===== config.mk =====
export PLATFORM = asap7
export DESIGN_NAME = wb_arbiter2_flat
export DESIGN_NICKNAME = d
export VERILOG_FILES = /design/src/rtl/wb_arbiter2_pkg.sv /design/src/rtl/wb_arbiter2_if.sv /design/src/rtl/wb_arbiter2_watchdog.sv /design/src/rtl/wb_arbiter2.sv /design/src/flat_wrapper.sv
export SDC_FILE = /design/constraint.sdc
export NUM_CORES = 1
export LEC_CHECK = 0
export BUFFER_PORTS_ARGS = -buffer_cell BUFx2_ASAP7_75t_R
export CAP_MARGIN = 20
export CORE_MARGIN = 1.5
export CORE_UTILIZATION = 35
export CORNER = TC
export CTS_BUF_LIST = BUFx4_ASAP7_75t_R BUFx8_ASAP7_75t_R
export CTS_CLUSTER_DIAMETER = 30
export CTS_CLUSTER_SIZE = 40
export DETAILED_ROUTE_END_ITERATION = 16
export PLACE_DENSITY = 0.89
export SLEW_MARGIN = 20
export SYNTH_ARGS = -nofsm -noshare
export SYNTH_HDL_FRONTEND = slang
export SYNTH_SLANG_ARGS = --single-unit

===== constraint.sdc =====
# times in ps, capacitances in fF
create_clock -name clk -period 480 [get_ports clk]
set_input_delay 24 -clock clk [delete_from_list [all_inputs] [get_ports clk]]
set_output_delay 24 -clock clk [all_outputs]
set_load 10 [all_outputs]

===== src/rtl/wb_arbiter2_pkg.sv =====
// Shared types and constants for the two-master Wishbone arbiter.
package wb_arb_pkg;

  typedef enum logic [1:0] {
    IDLE = 2'd0,
    GNT0 = 2'd1,
    GNT1 = 2'd2
  } arb_state_e;

  localparam logic [2:0] CTI_CLASSIC = 3'b000;
  localparam logic [2:0] CTI_INCR    = 3'b010;
  localparam logic [2:0] CTI_END     = 3'b111;

endpackage


===== src/rtl/wb_arbiter2_if.sv =====
// 32-bit Wishbone bundle; master drives the request, slave drives the response.
interface wshb_if;

  logic        cyc;
  logic        stb;
  logic        we;
  logic [31:0] adr;
  logic [3:0]  sel;
  logic [31:0] dat_ms;
  logic [2:0]  cti;
  logic [1:0]  bte;
  logic        ack;
  logic [31:0] dat_sm;
  logic        err;
  logic        rty;

  modport master (
    output cyc, stb, we, adr, sel, dat_ms, cti, bte,
    input  ack, dat_sm, err, rty
  );

  modport slave (
    input  cyc, stb, we, adr, sel, dat_ms, cti, bte,
    output ack, dat_sm, err, rty
  );

endinterface


===== src/rtl/wb_arbiter2_watchdog.sv =====
// Stalled-access watchdog: counts unacknowledged strobe cycles and flags
// expiry on the cycle the count reaches TIMEOUT-1.
module wb_watchdog #(
  parameter int TIMEOUT = 16
) (
  input  logic clk,
  input  logic rst,
  input  logic run,
  input  logic clear,
  output logic expire
);

  localparam logic [7:0] LAST = 8'(TIMEOUT - 1);

  logic [7:0] cnt_q;
  logic [7:0] cnt_d;

  // run already excludes ack, so a coincident ack suppresses expiry
  assign expire = run && (cnt_q == LAST);

  // next count: clear/expire restart from zero, otherwise count stalled cycles
  always_comb begin
    cnt_d = cnt_q;
    if (clear || expire) begin
      cnt_d = '0;
    end else if (run) begin
      cnt_d = cnt_q + 8'd1;
    end
  end

  // counter register
  always_ff @(posedge clk or negedge rst) begin
    if (!rst) begin
      cnt_q <= '0;
    end else begin
      cnt_q <= cnt_d;
    end
  end

endmodule


===== src/rtl/wb_arbiter2.sv =====
// Two-master Wishbone arbiter with round-robin tie break, cycle-locked grant
// and a watchdog that terminates stalled accesses with err.
module wb_arbiter2
  import wb_arb_pkg::*;
#(
  parameter int TIMEOUT = 16
) (
  input  logic   clk,
  input  logic   rst,
  wshb_if.slave  wb_m0,
  wshb_if.slave  wb_m1,
  wshb_if.master wb_s
);

  if (TIMEOUT < 2 || TIMEOUT > 255) begin : g_bad_timeout
    $error("wb_arbiter2: TIMEOUT must be within 2..255");
  end

  arb_state_e state_q;
  arb_state_e state_d;
  logic       last_gnt_q;
  logic       last_gnt_d;
  logic       gnt_stb;
  logic       wd_run;
  logic       wd_clear;
  logic       expire;

  // next grant: hold while the owner keeps cyc, hand over directly on release
  always_comb begin
    state_d    = state_q;
    last_gnt_d = last_gnt_q;
    case (state_q)
      IDLE: begin
        if (wb_m0.cyc && wb_m1.cyc) begin
          state_d = last_gnt_q ? GNT0 : GNT1;
        end else if (wb_m0.cyc) begin
          state_d = GNT0;
        end else if (wb_m1.cyc) begin
          state_d = GNT1;
        end
      end
      GNT0: begin
        if (!wb_m0.cyc) begin
          last_gnt_d = 1'b0;
          state_d    = wb_m1.cyc ? GNT1 : IDLE;
        end
      end
      GNT1: begin
        if (!wb_m1.cyc) begin
          last_gnt_d = 1'b1;
          state_d    = wb_m0.cyc ? GNT0 : IDLE;
        end
      end
      default: state_d = IDLE;
    endcase
  end

  // grant state and round-robin history
  always_ff @(posedge clk or negedge rst) begin
    if (!rst) begin
      state_q    <= IDLE;
      last_gnt_q <= 1'b1;
    end else begin
      state_q    <= state_d;
      last_gnt_q <= last_gnt_d;
    end
  end

  // watchdog sees the owner's raw strobe so the forced-low stb cannot loop back
  assign gnt_stb  = (state_q == GNT0) ? wb_m0.stb :
                    (state_q == GNT1) ? wb_m1.stb : 1'b0;
  assign wd_run   = gnt_stb && !wb_s.ack;
  assign wd_clear = !gnt_stb || wb_s.ack || (state_d != state_q);

  wb_watchdog #(
    .TIMEOUT(TIMEOUT)
  ) u_watchdog (
    .clk   (clk),
    .rst   (rst),
    .run   (wd_run),
    .clear (wd_clear),
    .expire(expire)
  );

  // bus mux: owner routed straight through, everything else held at zero
  always_comb begin
    wb_s.cyc     = 1'b0;
    wb_s.stb     = 1'b0;
    wb_s.we      = 1'b0;
    wb_s.adr     = '0;
    wb_s.sel     = '0;
    wb_s.dat_ms  = '0;
    wb_s.cti     = '0;
    wb_s.bte     = '0;
    wb_m0.ack    = 1'b0;
    wb_m0.dat_sm = '0;
    wb_m0.err    = 1'b0;
    wb_m0.rty    = 1'b0;
    wb_m1.ack    = 1'b0;
    wb_m1.dat_sm = '0;
    wb_m1.err    = 1'b0;
    wb_m1.rty    = 1'b0;
    case (state_q)
      GNT0: begin
        wb_s.cyc     = wb_m0.cyc;
        wb_s.stb     = wb_m0.stb && !expire;
        wb_s.we      = wb_m0.we;
        wb_s.adr     = wb_m0.adr;
        wb_s.sel     = wb_m0.sel;
        wb_s.dat_ms  = wb_m0.dat_ms;
        wb_s.cti     = wb_m0.cti;
        wb_s.bte     = wb_m0.bte;
        wb_m0.ack    = wb_s.ack;
        wb_m0.dat_sm = wb_s.dat_sm;
        wb_m0.err    = wb_s.err || expire;
        wb_m0.rty    = wb_s.rty;
      end
      GNT1: begin
        wb_s.cyc     = wb_m1.cyc;
        wb_s.stb     = wb_m1.stb && !expire;
        wb_s.we      = wb_m1.we;
        wb_s.adr     = wb_m1.adr;
        wb_s.sel     = wb_m1.sel;
        wb_s.dat_ms  = wb_m1.dat_ms;
        wb_s.cti     = wb_m1.cti;
        wb_s.bte     = wb_m1.bte;
        wb_m1.ack    = wb_s.ack;
        wb_m1.dat_sm = wb_s.dat_sm;
        wb_m1.err    = wb_s.err || expire;
        wb_m1.rty    = wb_s.rty;
      end
      default: ;
    endcase
  end

endmodule


===== src/flat_wrapper.sv =====
// flat-port wrapper written by rule: the top's interface ports become plain ports
module wb_arbiter2_flat import wb_arb_pkg::*;
#(
  parameter int TIMEOUT = 16
)
  (clk, rst, wb_m0_cyc, wb_m0_stb, wb_m0_we, wb_m0_adr, wb_m0_sel, wb_m0_dat_ms, wb_m0_cti, wb_m0_bte, wb_m0_ack, wb_m0_dat_sm, wb_m0_err, wb_m0_rty, wb_m1_cyc, wb_m1_stb, wb_m1_we, wb_m1_adr, wb_m1_sel, wb_m1_dat_ms, wb_m1_cti, wb_m1_bte, wb_m1_ack, wb_m1_dat_sm, wb_m1_err, wb_m1_rty, wb_s_cyc, wb_s_stb, wb_s_we, wb_s_adr, wb_s_sel, wb_s_dat_ms, wb_s_cti, wb_s_bte, wb_s_ack, wb_s_dat_sm, wb_s_err, wb_s_rty);
  wshb_if wb_m0_i ();
  wshb_if wb_m1_i ();
  wshb_if wb_s_i ();
  input  logic clk;
  input  logic rst;
  input wire logic [$bits(wb_m0_i.cyc)-1:0] wb_m0_cyc;
  input wire logic [$bits(wb_m0_i.stb)-1:0] wb_m0_stb;
  input wire logic [$bits(wb_m0_i.we)-1:0] wb_m0_we;
  input wire logic [$bits(wb_m0_i.adr)-1:0] wb_m0_adr;
  input wire logic [$bits(wb_m0_i.sel)-1:0] wb_m0_sel;
  input wire logic [$bits(wb_m0_i.dat_ms)-1:0] wb_m0_dat_ms;
  input wire logic [$bits(wb_m0_i.cti)-1:0] wb_m0_cti;
  input wire logic [$bits(wb_m0_i.bte)-1:0] wb_m0_bte;
  output wire logic [$bits(wb_m0_i.ack)-1:0] wb_m0_ack;
  output wire logic [$bits(wb_m0_i.dat_sm)-1:0] wb_m0_dat_sm;
  output wire logic [$bits(wb_m0_i.err)-1:0] wb_m0_err;
  output wire logic [$bits(wb_m0_i.rty)-1:0] wb_m0_rty;
  input wire logic [$bits(wb_m1_i.cyc)-1:0] wb_m1_cyc;
  input wire logic [$bits(wb_m1_i.stb)-1:0] wb_m1_stb;
  input wire logic [$bits(wb_m1_i.we)-1:0] wb_m1_we;
  input wire logic [$bits(wb_m1_i.adr)-1:0] wb_m1_adr;
  input wire logic [$bits(wb_m1_i.sel)-1:0] wb_m1_sel;
  input wire logic [$bits(wb_m1_i.dat_ms)-1:0] wb_m1_dat_ms;
  input wire logic [$bits(wb_m1_i.cti)-1:0] wb_m1_cti;
  input wire logic [$bits(wb_m1_i.bte)-1:0] wb_m1_bte;
  output wire logic [$bits(wb_m1_i.ack)-1:0] wb_m1_ack;
  output wire logic [$bits(wb_m1_i.dat_sm)-1:0] wb_m1_dat_sm;
  output wire logic [$bits(wb_m1_i.err)-1:0] wb_m1_err;
  output wire logic [$bits(wb_m1_i.rty)-1:0] wb_m1_rty;
  output wire logic [$bits(wb_s_i.cyc)-1:0] wb_s_cyc;
  output wire logic [$bits(wb_s_i.stb)-1:0] wb_s_stb;
  output wire logic [$bits(wb_s_i.we)-1:0] wb_s_we;
  output wire logic [$bits(wb_s_i.adr)-1:0] wb_s_adr;
  output wire logic [$bits(wb_s_i.sel)-1:0] wb_s_sel;
  output wire logic [$bits(wb_s_i.dat_ms)-1:0] wb_s_dat_ms;
  output wire logic [$bits(wb_s_i.cti)-1:0] wb_s_cti;
  output wire logic [$bits(wb_s_i.bte)-1:0] wb_s_bte;
  input wire logic [$bits(wb_s_i.ack)-1:0] wb_s_ack;
  input wire logic [$bits(wb_s_i.dat_sm)-1:0] wb_s_dat_sm;
  input wire logic [$bits(wb_s_i.err)-1:0] wb_s_err;
  input wire logic [$bits(wb_s_i.rty)-1:0] wb_s_rty;
  assign wb_m0_i.cyc = wb_m0_cyc;
  assign wb_m0_i.stb = wb_m0_stb;
  assign wb_m0_i.we = wb_m0_we;
  assign wb_m0_i.adr = wb_m0_adr;
  assign wb_m0_i.sel = wb_m0_sel;
  assign wb_m0_i.dat_ms = wb_m0_dat_ms;
  assign wb_m0_i.cti = wb_m0_cti;
  assign wb_m0_i.bte = wb_m0_bte;
  assign wb_m0_ack = wb_m0_i.ack;
  assign wb_m0_dat_sm = wb_m0_i.dat_sm;
  assign wb_m0_err = wb_m0_i.err;
  assign wb_m0_rty = wb_m0_i.rty;
  assign wb_m1_i.cyc = wb_m1_cyc;
  assign wb_m1_i.stb = wb_m1_stb;
  assign wb_m1_i.we = wb_m1_we;
  assign wb_m1_i.adr = wb_m1_adr;
  assign wb_m1_i.sel = wb_m1_sel;
  assign wb_m1_i.dat_ms = wb_m1_dat_ms;
  assign wb_m1_i.cti = wb_m1_cti;
  assign wb_m1_i.bte = wb_m1_bte;
  assign wb_m1_ack = wb_m1_i.ack;
  assign wb_m1_dat_sm = wb_m1_i.dat_sm;
  assign wb_m1_err = wb_m1_i.err;
  assign wb_m1_rty = wb_m1_i.rty;
  assign wb_s_cyc = wb_s_i.cyc;
  assign wb_s_stb = wb_s_i.stb;
  assign wb_s_we = wb_s_i.we;
  assign wb_s_adr = wb_s_i.adr;
  assign wb_s_sel = wb_s_i.sel;
  assign wb_s_dat_ms = wb_s_i.dat_ms;
  assign wb_s_cti = wb_s_i.cti;
  assign wb_s_bte = wb_s_i.bte;
  assign wb_s_i.ack = wb_s_ack;
  assign wb_s_i.dat_sm = wb_s_dat_sm;
  assign wb_s_i.err = wb_s_err;
  assign wb_s_i.rty = wb_s_rty;
  wb_arbiter2 #(.TIMEOUT(TIMEOUT)) u_core (.clk(clk), .rst(rst), .wb_m0(wb_m0_i), .wb_m1(wb_m1_i), .wb_s(wb_s_i));
endmodule

### After elaboration in Yosys (flattened, before gate mapping)

Cells that the tools add are included.

* add/subtract/negate cells: 1
* eq/ne operators: 6
* mux-type cells: 32
* reductions and logical operators: 16

Operator list (count)
* $pmux W32 S2: 2
* $mux W32: 2
* $mux W8: 2
* $mux W2: 7
* $mux W1: 11
* $add A8 B1 Y8 const B: 1
* $eq A8 B4 Y1 const B: 1
* $pmux W1 S2: 4
* $pmux W4 S2: 1
* $pmux W2 S3: 1
* $pmux W3 S2: 1
* $logic_and A1 B1 Y1: 5
* $logic_or A1 B1 Y1: 4
* $ne A2 B2 Y1 const B: 2
* $pmux W2 S2: 1
* $reduce_bool A2 Y1: 2
* $logic_not A1 Y1: 3
* $reduce_and A3 Y1: 1
* $eq A2 B1 Y1 const B: 1
* $eq A2 B2 Y1 const B: 1
* $logic_not A2 Y1: 1
* $ne A2 B2 Y1: 1

* register bits after elaboration: 11
* input port bits: 189
* output and inout bits: 146
* word-level logic and storage cells: 58

### Depth between registers and ports, before layout

Gate-level depths: netlist of run 1.

* depth in word-level cells: 8
* gate-level depth with buffers: 5
* gate-level depth less buffers: 4

### Hierarchy

A second synthesis of run 1 with hierarchy kept.

* cell total of the unflattened synthesis: 246
* area, all modules: 29.685 um^2

Modules (own cells, without submodules)
* wb_arbiter2: instances 1, cells each 205, area an instance 23.357 um^2, seq. area each 1.137 um^2
* wb_watchdog: instances 1, cells each 41, area an instance 6.328 um^2, seq. area each 3.033 um^2

### Worst setup path after synthesis of run 1

Ideal clock, no wire load.

* path kind: reg-to-output
* start: register u_core.state_q[0]
* end: output wb_s_adr[18]
* arrival: 240.6 ps
* required time: 456.0 ps
* slack: 215.4 ps
* stages on the path, launching flop included: 6
* path buffers: 2
* cell sequence: DFFASRHQNx1 -> INVx1 -> AND2x2 -> BUFx2 -> BUFx2 -> AO22x1

* longest elaborated chain between the ends: 2
* elaborated cells on any way between the ends: 3
* those cells by class: eq/ne (2); mux (1)

RTL lines
* from (decl): RTL line wb_arbiter2.sv:19 `arb_state_e state_q;`
* from (signal assigned): RTL line wb_arbiter2.sv:64 `state_q <= state_d;`
* $eq A2 B2 Y1 or $eq A2 B1 Y1 (tied branches): RTL line wb_arbiter2.sv:103 `case (state_q)`
* $pmux W32 S2 (*): RTL line wb_arbiter2.sv:103
* to (decl): RTL line flat_wrapper.sv:39 `output wire logic [$bits(wb_s_i.adr)-1:0] wb_s_adr;`

Every way passes the cells marked *; elsewhere a longest branch is shown, timed or not.

### Worst setup path after layout of run 1

* start: register u_core.state_q[1]
* end: output wb_s_dat_ms[7]

* longest elaborated chain between the ends: 2
* elaborated cells on any way between the ends: 3
* those cells by class: eq/ne (2); mux (1)

RTL lines
* $eq A2 B2 Y1 or $eq A2 B1 Y1 (tied branches): RTL line wb_arbiter2.sv:103
* $pmux W32 S2 (*): RTL line wb_arbiter2.sv:103
* to (decl): RTL line flat_wrapper.sv:41 `output wire logic [$bits(wb_s_i.dat_ms)-1:0] wb_s_dat_ms;`

Marks and branches as above.

==> results of run 1 <==
[flip-flops by register name, summed over array words and instances, names as in the netlist]
signal                   count
u_core.last_gnt_q            1
u_core.state_q               2
u_core.u_watchdog.cnt_q      8
[where the power goes]
part | internal [mW] | switching (mW) | total (mW)
clock | 0.0149 | 0.00920 | 0.0241
combinational | 0.126 | 0.338 | 0.464
sequential | 0.0209 | 0.00245 | 0.0233
total | 0.162 | 0.349 | 0.511
[per-stage QoR]
step / util / setup WS (ps) / power [mW] / area, sq um / hold slack [ps]
after floorplan: - / 215 / 0.380 / 27.9 / -2.67
after global placement: 0.684 / 132 / 0.485 / 52.1 / 28.0
after detailed placement: 0.684 / 128 / 0.486 / 52.1 / 28.4
after CTS: 0.693 / 71.9 / 0.511 / 52.7 / 1.73
after global routing: 0.693 / 47.8 / 0.523 / 52.7 / 2.81
final: 0.693 / 48.8 / 0.511 / 52.7 / 2.45
[area by class of cell]
type,count,area [sq um],share of cell area
Inverter,9,0.394,0.00747
Tie cell,11,0.481,0.00913
Timing Repair Buffer,341,24.9,0.473
Clock buffer,4,0.408,0.00775
Sequential cell,11,4.17,0.0792
Tap cell,64,1.87,0.0354
Multi-Input combinational cell,188,20.4,0.388
[metal layers]
metal / GRT usage / up-vias
M4: 0.169 / 156
M3: 0.253 / 565
M2: 0.230 / 2062
M6: 0 / 0
M7: 0 / -
M1: - / 1571
M5: 0.0790 / 6
[placed cells by master (no fill, tap or decap)]
cell type / instances
NOR2x1: 2
AOI21x1: 2
BUFx4: 4
AO211x2: 1
TIEHIx1: 11
NAND2x1: 3
AND4x1: 3
OR4x1: 1
OR4x2: 1
OA21x2: 5
DFFASRHQNx1: 11
OA211x2: 1
NAND3x1: 1
BUFx2: 337
AO21x1: 2
OR2x2: 1
OAI21x1: 2
AO22x1: 74
AND3x1: 77
INVx1: 9
XOR2x2: 3
AND3x2: 1
AND2x2: 4
BUFx3: 4
OR3x1: 4
[logic make-up (layout without fill, tap and decap cells)]
group | after synthesis | in the layout | synth area share
and+or+nand+nor | 98 | 98 | 0.319
AOI/OAI and AO/OA | 87 | 87 | 0.408
DFF | 11 | 11 | 0.152
other | 1 | 11 | 0.00159
buffers and inverters | 42 | 354 | 0.102
xor gates and xnor gates | 3 | 3 | 0.0175
[path summary, 6_finish.rpt]
| check | to | slack, ps | cells past startpoint |
|---|---|---|---|
| max | wb_s_dat_ms[7] | 49 | 4 |
| min | u_core.state_q[0] | 2 | 3 |
| max reg2reg | u_core.u_watchdog.cnt_q[5] | 173 | 5 |
| min reg2reg | u_core.u_watchdog.cnt_q[3] | 72 | 2 |
| max in group asynchronous | u_core.last_gnt_q | 439 | 3 |
| min in group asynchronous | u_core.state_q[0] | 8 | 3 |
[worst max-delay path: stages, from the launching register on]
cell         delay [ps]
DFFASRHQNx1          61
BUFx3                53
AND2x2               96
AO22x1               58
BUFx2                41
[synth_stat cells, drive strengths merged]
library cell / instances
OA21: 5
AND2: 4
OA211: 1
TIEHI: 1
OAI21: 2
NOR2: 2
XOR2: 3
NAND2: 3
AO22: 74
AO21: 2
OR4: 2
BUF: 33
DFFASRHQN: 11
NAND3: 1
AO211: 1
AND4: 3
AOI21: 2
INV: 9
AND3: 78
OR3: 4
OR2: 1
[repair_timing]
item | CTS | global route
setup buffers | 0 | 0
hold endpoints to repair | 12 | 0
hold buffers | 3 | 0
==> flow_metrics.py, run 1 <==
metrics = {
    "drt": {
        "wl_per_cell_um": 2.89,
        "vias": 4360,
        "dr.first_iter.drc_count": 104,
        "route.m3.wl_um": 675,
        "post-route-drc-count": 0,
        "via_per_inst": 6.94,
        "wl_mm": 1.82,
        "ant_nets": 0,
        "wl_m4_um": 505,
        "drt-m2-wl_um": 422,
        "highest_layer": "M6",
        "drtPass1Iterations": 4,
    },
    "cts": {
        "clk_pin_slew_ps": 16,
        "clock-sinks": 11,
        "cts_buffer_depth": 2,
        "clkLatencyLatePin_ps": 48,
        "post_cts_resized": 0,
        "htree_levels": 1,
        "clockRootBuffer": "BUFx4",
        "cts_buffers": 3,
        "cts_tree": "done",
    },
    "grt": {
        "grt_max_degree": 76,
        "grt.total_usage": 0.146,
        "overflow": 0,
        "grt_first_pass_wirelength_mm": 2.47,
        "grt_pass1_vias": 4046,
    },
    "critical_path": {
        "cp_max_fo": 75,
        "end_kind": "primary output",
        "required_ps": 456,
        "reg2reg_from": "u_core.state_q[1]",
        "arrival_ps": 407,
        "critPathKind": "reg -> out",
        "startpoint": "u_core.state_q[1]",
        "start_kind": "flop",
    },
    "synthesis": {
        "synth_cell_types": 23,
        "synth_top_area_frac": 0.354,
        "synth_top_cell_by_area": "AO22x1",
        "yosys_warnings": 1,
        "syn_avg_cell_area_sq_um": 0.113,
        "syn_area_sq_um": 27.5,
        "netlist_instances": 242,
        "ys_ff_latch": 11,
        "synth_area_leaders": "AO22x1, AND3x1, DFFASRHQNx1, BUFx2, OA21x2",
        "yosysSeqAreaShare": 0.152,
    },
    "floorplanning": {
        "start_util": 0.361,
        "io_pins": 335,
        "rows": 32,
        "die_w_um": 11.9,
        "die_h_um": 11.9,
        "core_sq_um": 76.0,
        "dieArea_sq_um": 141,
    },
    "placed_design": {
        "dpl.hpwl_mm": 1.58,
        "routabilityCongestion": 0.689,
        "port_buffers": 334,
        "place_inst": 621,
    },
    "cells_and_area": {
        "drive_above_1_share": 0.642,
        "final_nets": 754,
        "insertedDiodeCount": 0,
        "finish.cell_count_without_fillers": 628,
        "area_growth_pct": 91.9,
        "nFillCells": 429,
    },
    "timing": {
        "finClkSkew_ps": 1.59,
        "worst_pin_slew_ps": 233,
        "min_period_ps": 431,
        "drv_slew": 0,
        "hold_viol_final": 0,
        "post-route-period-util": 0.898,
        "rsz0062_at_grt": "false",
        "fin_tns_setup_ps": 0,
        "relSlewSlack": 0.272,
        "finalSetupViolations": 0,
        "fmax_ghz": 2.32,
    },
    "power_and_ir_drop": {
        "powerDensity_mw_per_mm2": 9710,
        "leakagePower_nw": 44.9,
        "peakVddDrop_mv": 2.81,
    },
    "min_path": {
        "hold_start": "wb_m0_cyc",
        "hp-class": "in -> reg",
    },
    "job": {
        "drv_cap": 0,
    },
    "run_status": {
        "outcome": "completed",
    },
}
(Power assumes the default switching activity.)
==> run 2: changes to the inputs <==
--- a/config.mk
+++ b/config.mk
@@ -7,6 +7,7 @@
 export LEC_CHECK = 0
 export BUFFER_PORTS_ARGS = -buffer_cell BUFx2_ASAP7_75t_R
 export CAP_MARGIN = 20
+export CORE_ASPECT_RATIO = 1.75
 export CORE_MARGIN = 1.5
 export CORE_UTILIZATION = 35
 export CORNER = TC
==> flow_metrics.py, run 2 (synthesis results as in run 1) <==
metrics = {
    "floorplanning": {
        "start_util": 0.364,
        "io_pins": 335,
        "die_w_um": 9.70,
        "core_sq_um": 75.3,
        "dieArea_sq_um": 143,
        "rows": 42,
        "die_h_um": 14.7,
    },
    "power_and_ir_drop": {
        "power.switching_mw": 0.346,
        "p_clk_frac": 0.046,
        "switching_share": 0.680,
        "powerDensity_mw_per_mm2": 9530,
        "peakVddDrop_mv": 3.20,
        "internal_power_mw": 0.163,
        "seqPwrFrac": 0.046,
        "combPwrFrac": 0.908,
        "leakagePower_nw": 45.0,
    },
    "cells_and_area": {
        "drive_above_1_share": 0.642,
        "largest-register": "u_core.u_watchdog.cnt_q",
        "insertedDiodeCount": 0,
        "reg.largest.list": "u_core.u_watchdog.cnt_q x8, u_core.state_q x2, u_core.last_gnt_q x1",
        "final_nets": 754,
        "largest_reg_flops": 8,
        "area_growth_pct": 94.2,
        "final_common_cell": "BUFx2",
        "mostFrequentLayoutCells": "BUFx2, AND3x1, AO22x1, DFFASRHQNx1, TIEHIx1",
    },
    "drt": {
        "dr.first_iter.drc_count": 56,
        "wl_per_cell_um": 2.58,
        "drtPass1Iterations": 4,
        "vias": 4254,
        "post-route-drc-count": 0,
        "via_per_inst": 6.56,
        "ant_nets": 0,
        "wl_mm": 1.67,
    },
    "timing": {
        "setup_ws_ps": 61.2,
        "finClkSkew_ps": 1.52,
        "drv_slew": 0,
        "worst_pin_slew_ps": 224,
        "relSlewSlack": 0.301,
        "hold_viol_final": 0,
        "finalSetupViolations": 0,
        "fmax_ghz": 2.39,
        "rsz0062_at_grt": "false",
        "fin_tns_setup_ps": 0,
        "post-route-period-util": 0.872,
        "min_period_ps": 419,
    },
    "critical_path": {
        "required_ps": 456,
        "end_kind": "primary output",
        "critPathKind": "reg -> out",
        "cp_max_fo": 75,
        "r2r-end": "u_core.u_watchdog.cnt_q[5]",
        "reg2reg_from": "u_core.state_q[1]",
        "r2r_setup_slack_ps": 168,
        "arrival_ps": 395,
        "start_kind": "flop",
        "reg2reg_depth": 6,
    },
    "cts": {
        "htree_levels": 1,
        "cts_buffer_depth": 2,
        "cts_tree": "done",
        "cts_setup_buffers": 0,
        "clock-sinks": 11,
        "holdBufCountCts": 2,
        "clockRootBuffer": "BUFx4",
        "post_cts_resized": 0,
        "cts_buffers": 3,
        "clkLatencyLatePin_ps": 47,
        "clk_pin_slew_ps": 15,
    },
    "placed_design": {
        "dpl.hpwl_mm": 1.47,
        "port_buffers": 334,
        "routabilityCongestion": 0.640,
        "dp_slack_ps": 128,
    },
    "job": {
        "drv_cap": 0,
    },
    "min_path": {
        "min_path_cells": 3,
        "hp-class": "in -> reg",
        "whs_endpoint": "u_core.state_q[0]",
        "hold_start": "wb_m0_cyc",
    },
    "grt": {
        "grt.total_usage": 0.133,
        "grt_max_degree": 76,
        "grt_first_pass_wirelength_mm": 2.38,
        "grt_pass1_vias": 4083,
        "overflow": 0,
    },
    "run_status": {
        "outcome": "completed",
    },
}
[run 2: cell count changes in the layout (fill, tap and decap cells not counted)]
cell	previous run	this run
BUFx6f	0	1
BUFx3	4	3
[run 2: layout make-up]
class                           instances  area [sq um]
Timing Repair Buffer                  341          25.0
Fill cell                             447          22.0
Multi-Input combinational cell        188          20.4
Sequential cell                        11          4.17
Tap cell                               84          2.45
Tie cell                               11         0.481
Clock buffer                            4         0.408
Inverter                                9         0.394
[run 2: worst max-delay path, stage by stage (launching register included)]
cell and delay, ps:
DFFASRHQNx1 61, INVx1 58, AND2x2 98, AO22x1 56, BUFx2 40
[run 2: metrics by stage]
| stage | util | area [sq um] | std cells | hold WS [ps] | power (mW) |
|---|---|---|---|---|---|
| finish | 0.708 | 53.3 | 648 | 3.04 | 0.508 |
| global route | 0.708 | 53.3 | 648 | 3.59 | 0.521 |
| CTS | 0.707 | 53.2 | 647 | 0.454 | 0.509 |
| floorplan | - | 27.9 | 252 | -2.67 | 0.380 |
| global placement | 0.700 | 52.7 | 641 | 28.0 | 0.482 |
| detailed placement | 0.700 | 52.7 | 641 | 29.1 | 0.484 |
[run 2: power groups by stage]
stage	sequential, mW	combinational, mW	clock, mW
after floorplan	0.0243	0.356	0
after global placement	0.0236	0.458	0
after detailed placement	0.0237	0.461	0
after CTS	0.0233	0.461	0.0239
after global routing	0.0234	0.472	0.0249
final	0.0233	0.461	0.0236
[run 2: per-layer routing]
layer / global-route usage / routed length [um] / vias to the layer above
M2: 0.214 / 429 / 1998
M3: 0.235 / 635 / 547
M4: 0.152 / 445 / 132
M1: - / - / 1571
M6: 0 / 0 / 0
M5: 0.0640 / 162 / 6
M7: 0 / 0 / -
[run 2: worst max-delay path by stage]
stage,startpoint,endpoint
2_1_floorplan,u_core.state_q[0],wb_s_adr[18]
3_3_place_gp,u_core.state_q[0],wb_s_adr[10]
3_5_place_dp,u_core.state_q[0],wb_s_adr[14]
4_1_cts,u_core.state_q[0],wb_s_dat_ms[4]
5_1_grt,u_core.state_q[0],wb_s_dat_ms[4]
6_report,u_core.state_q[0],wb_s_dat_ms[4]
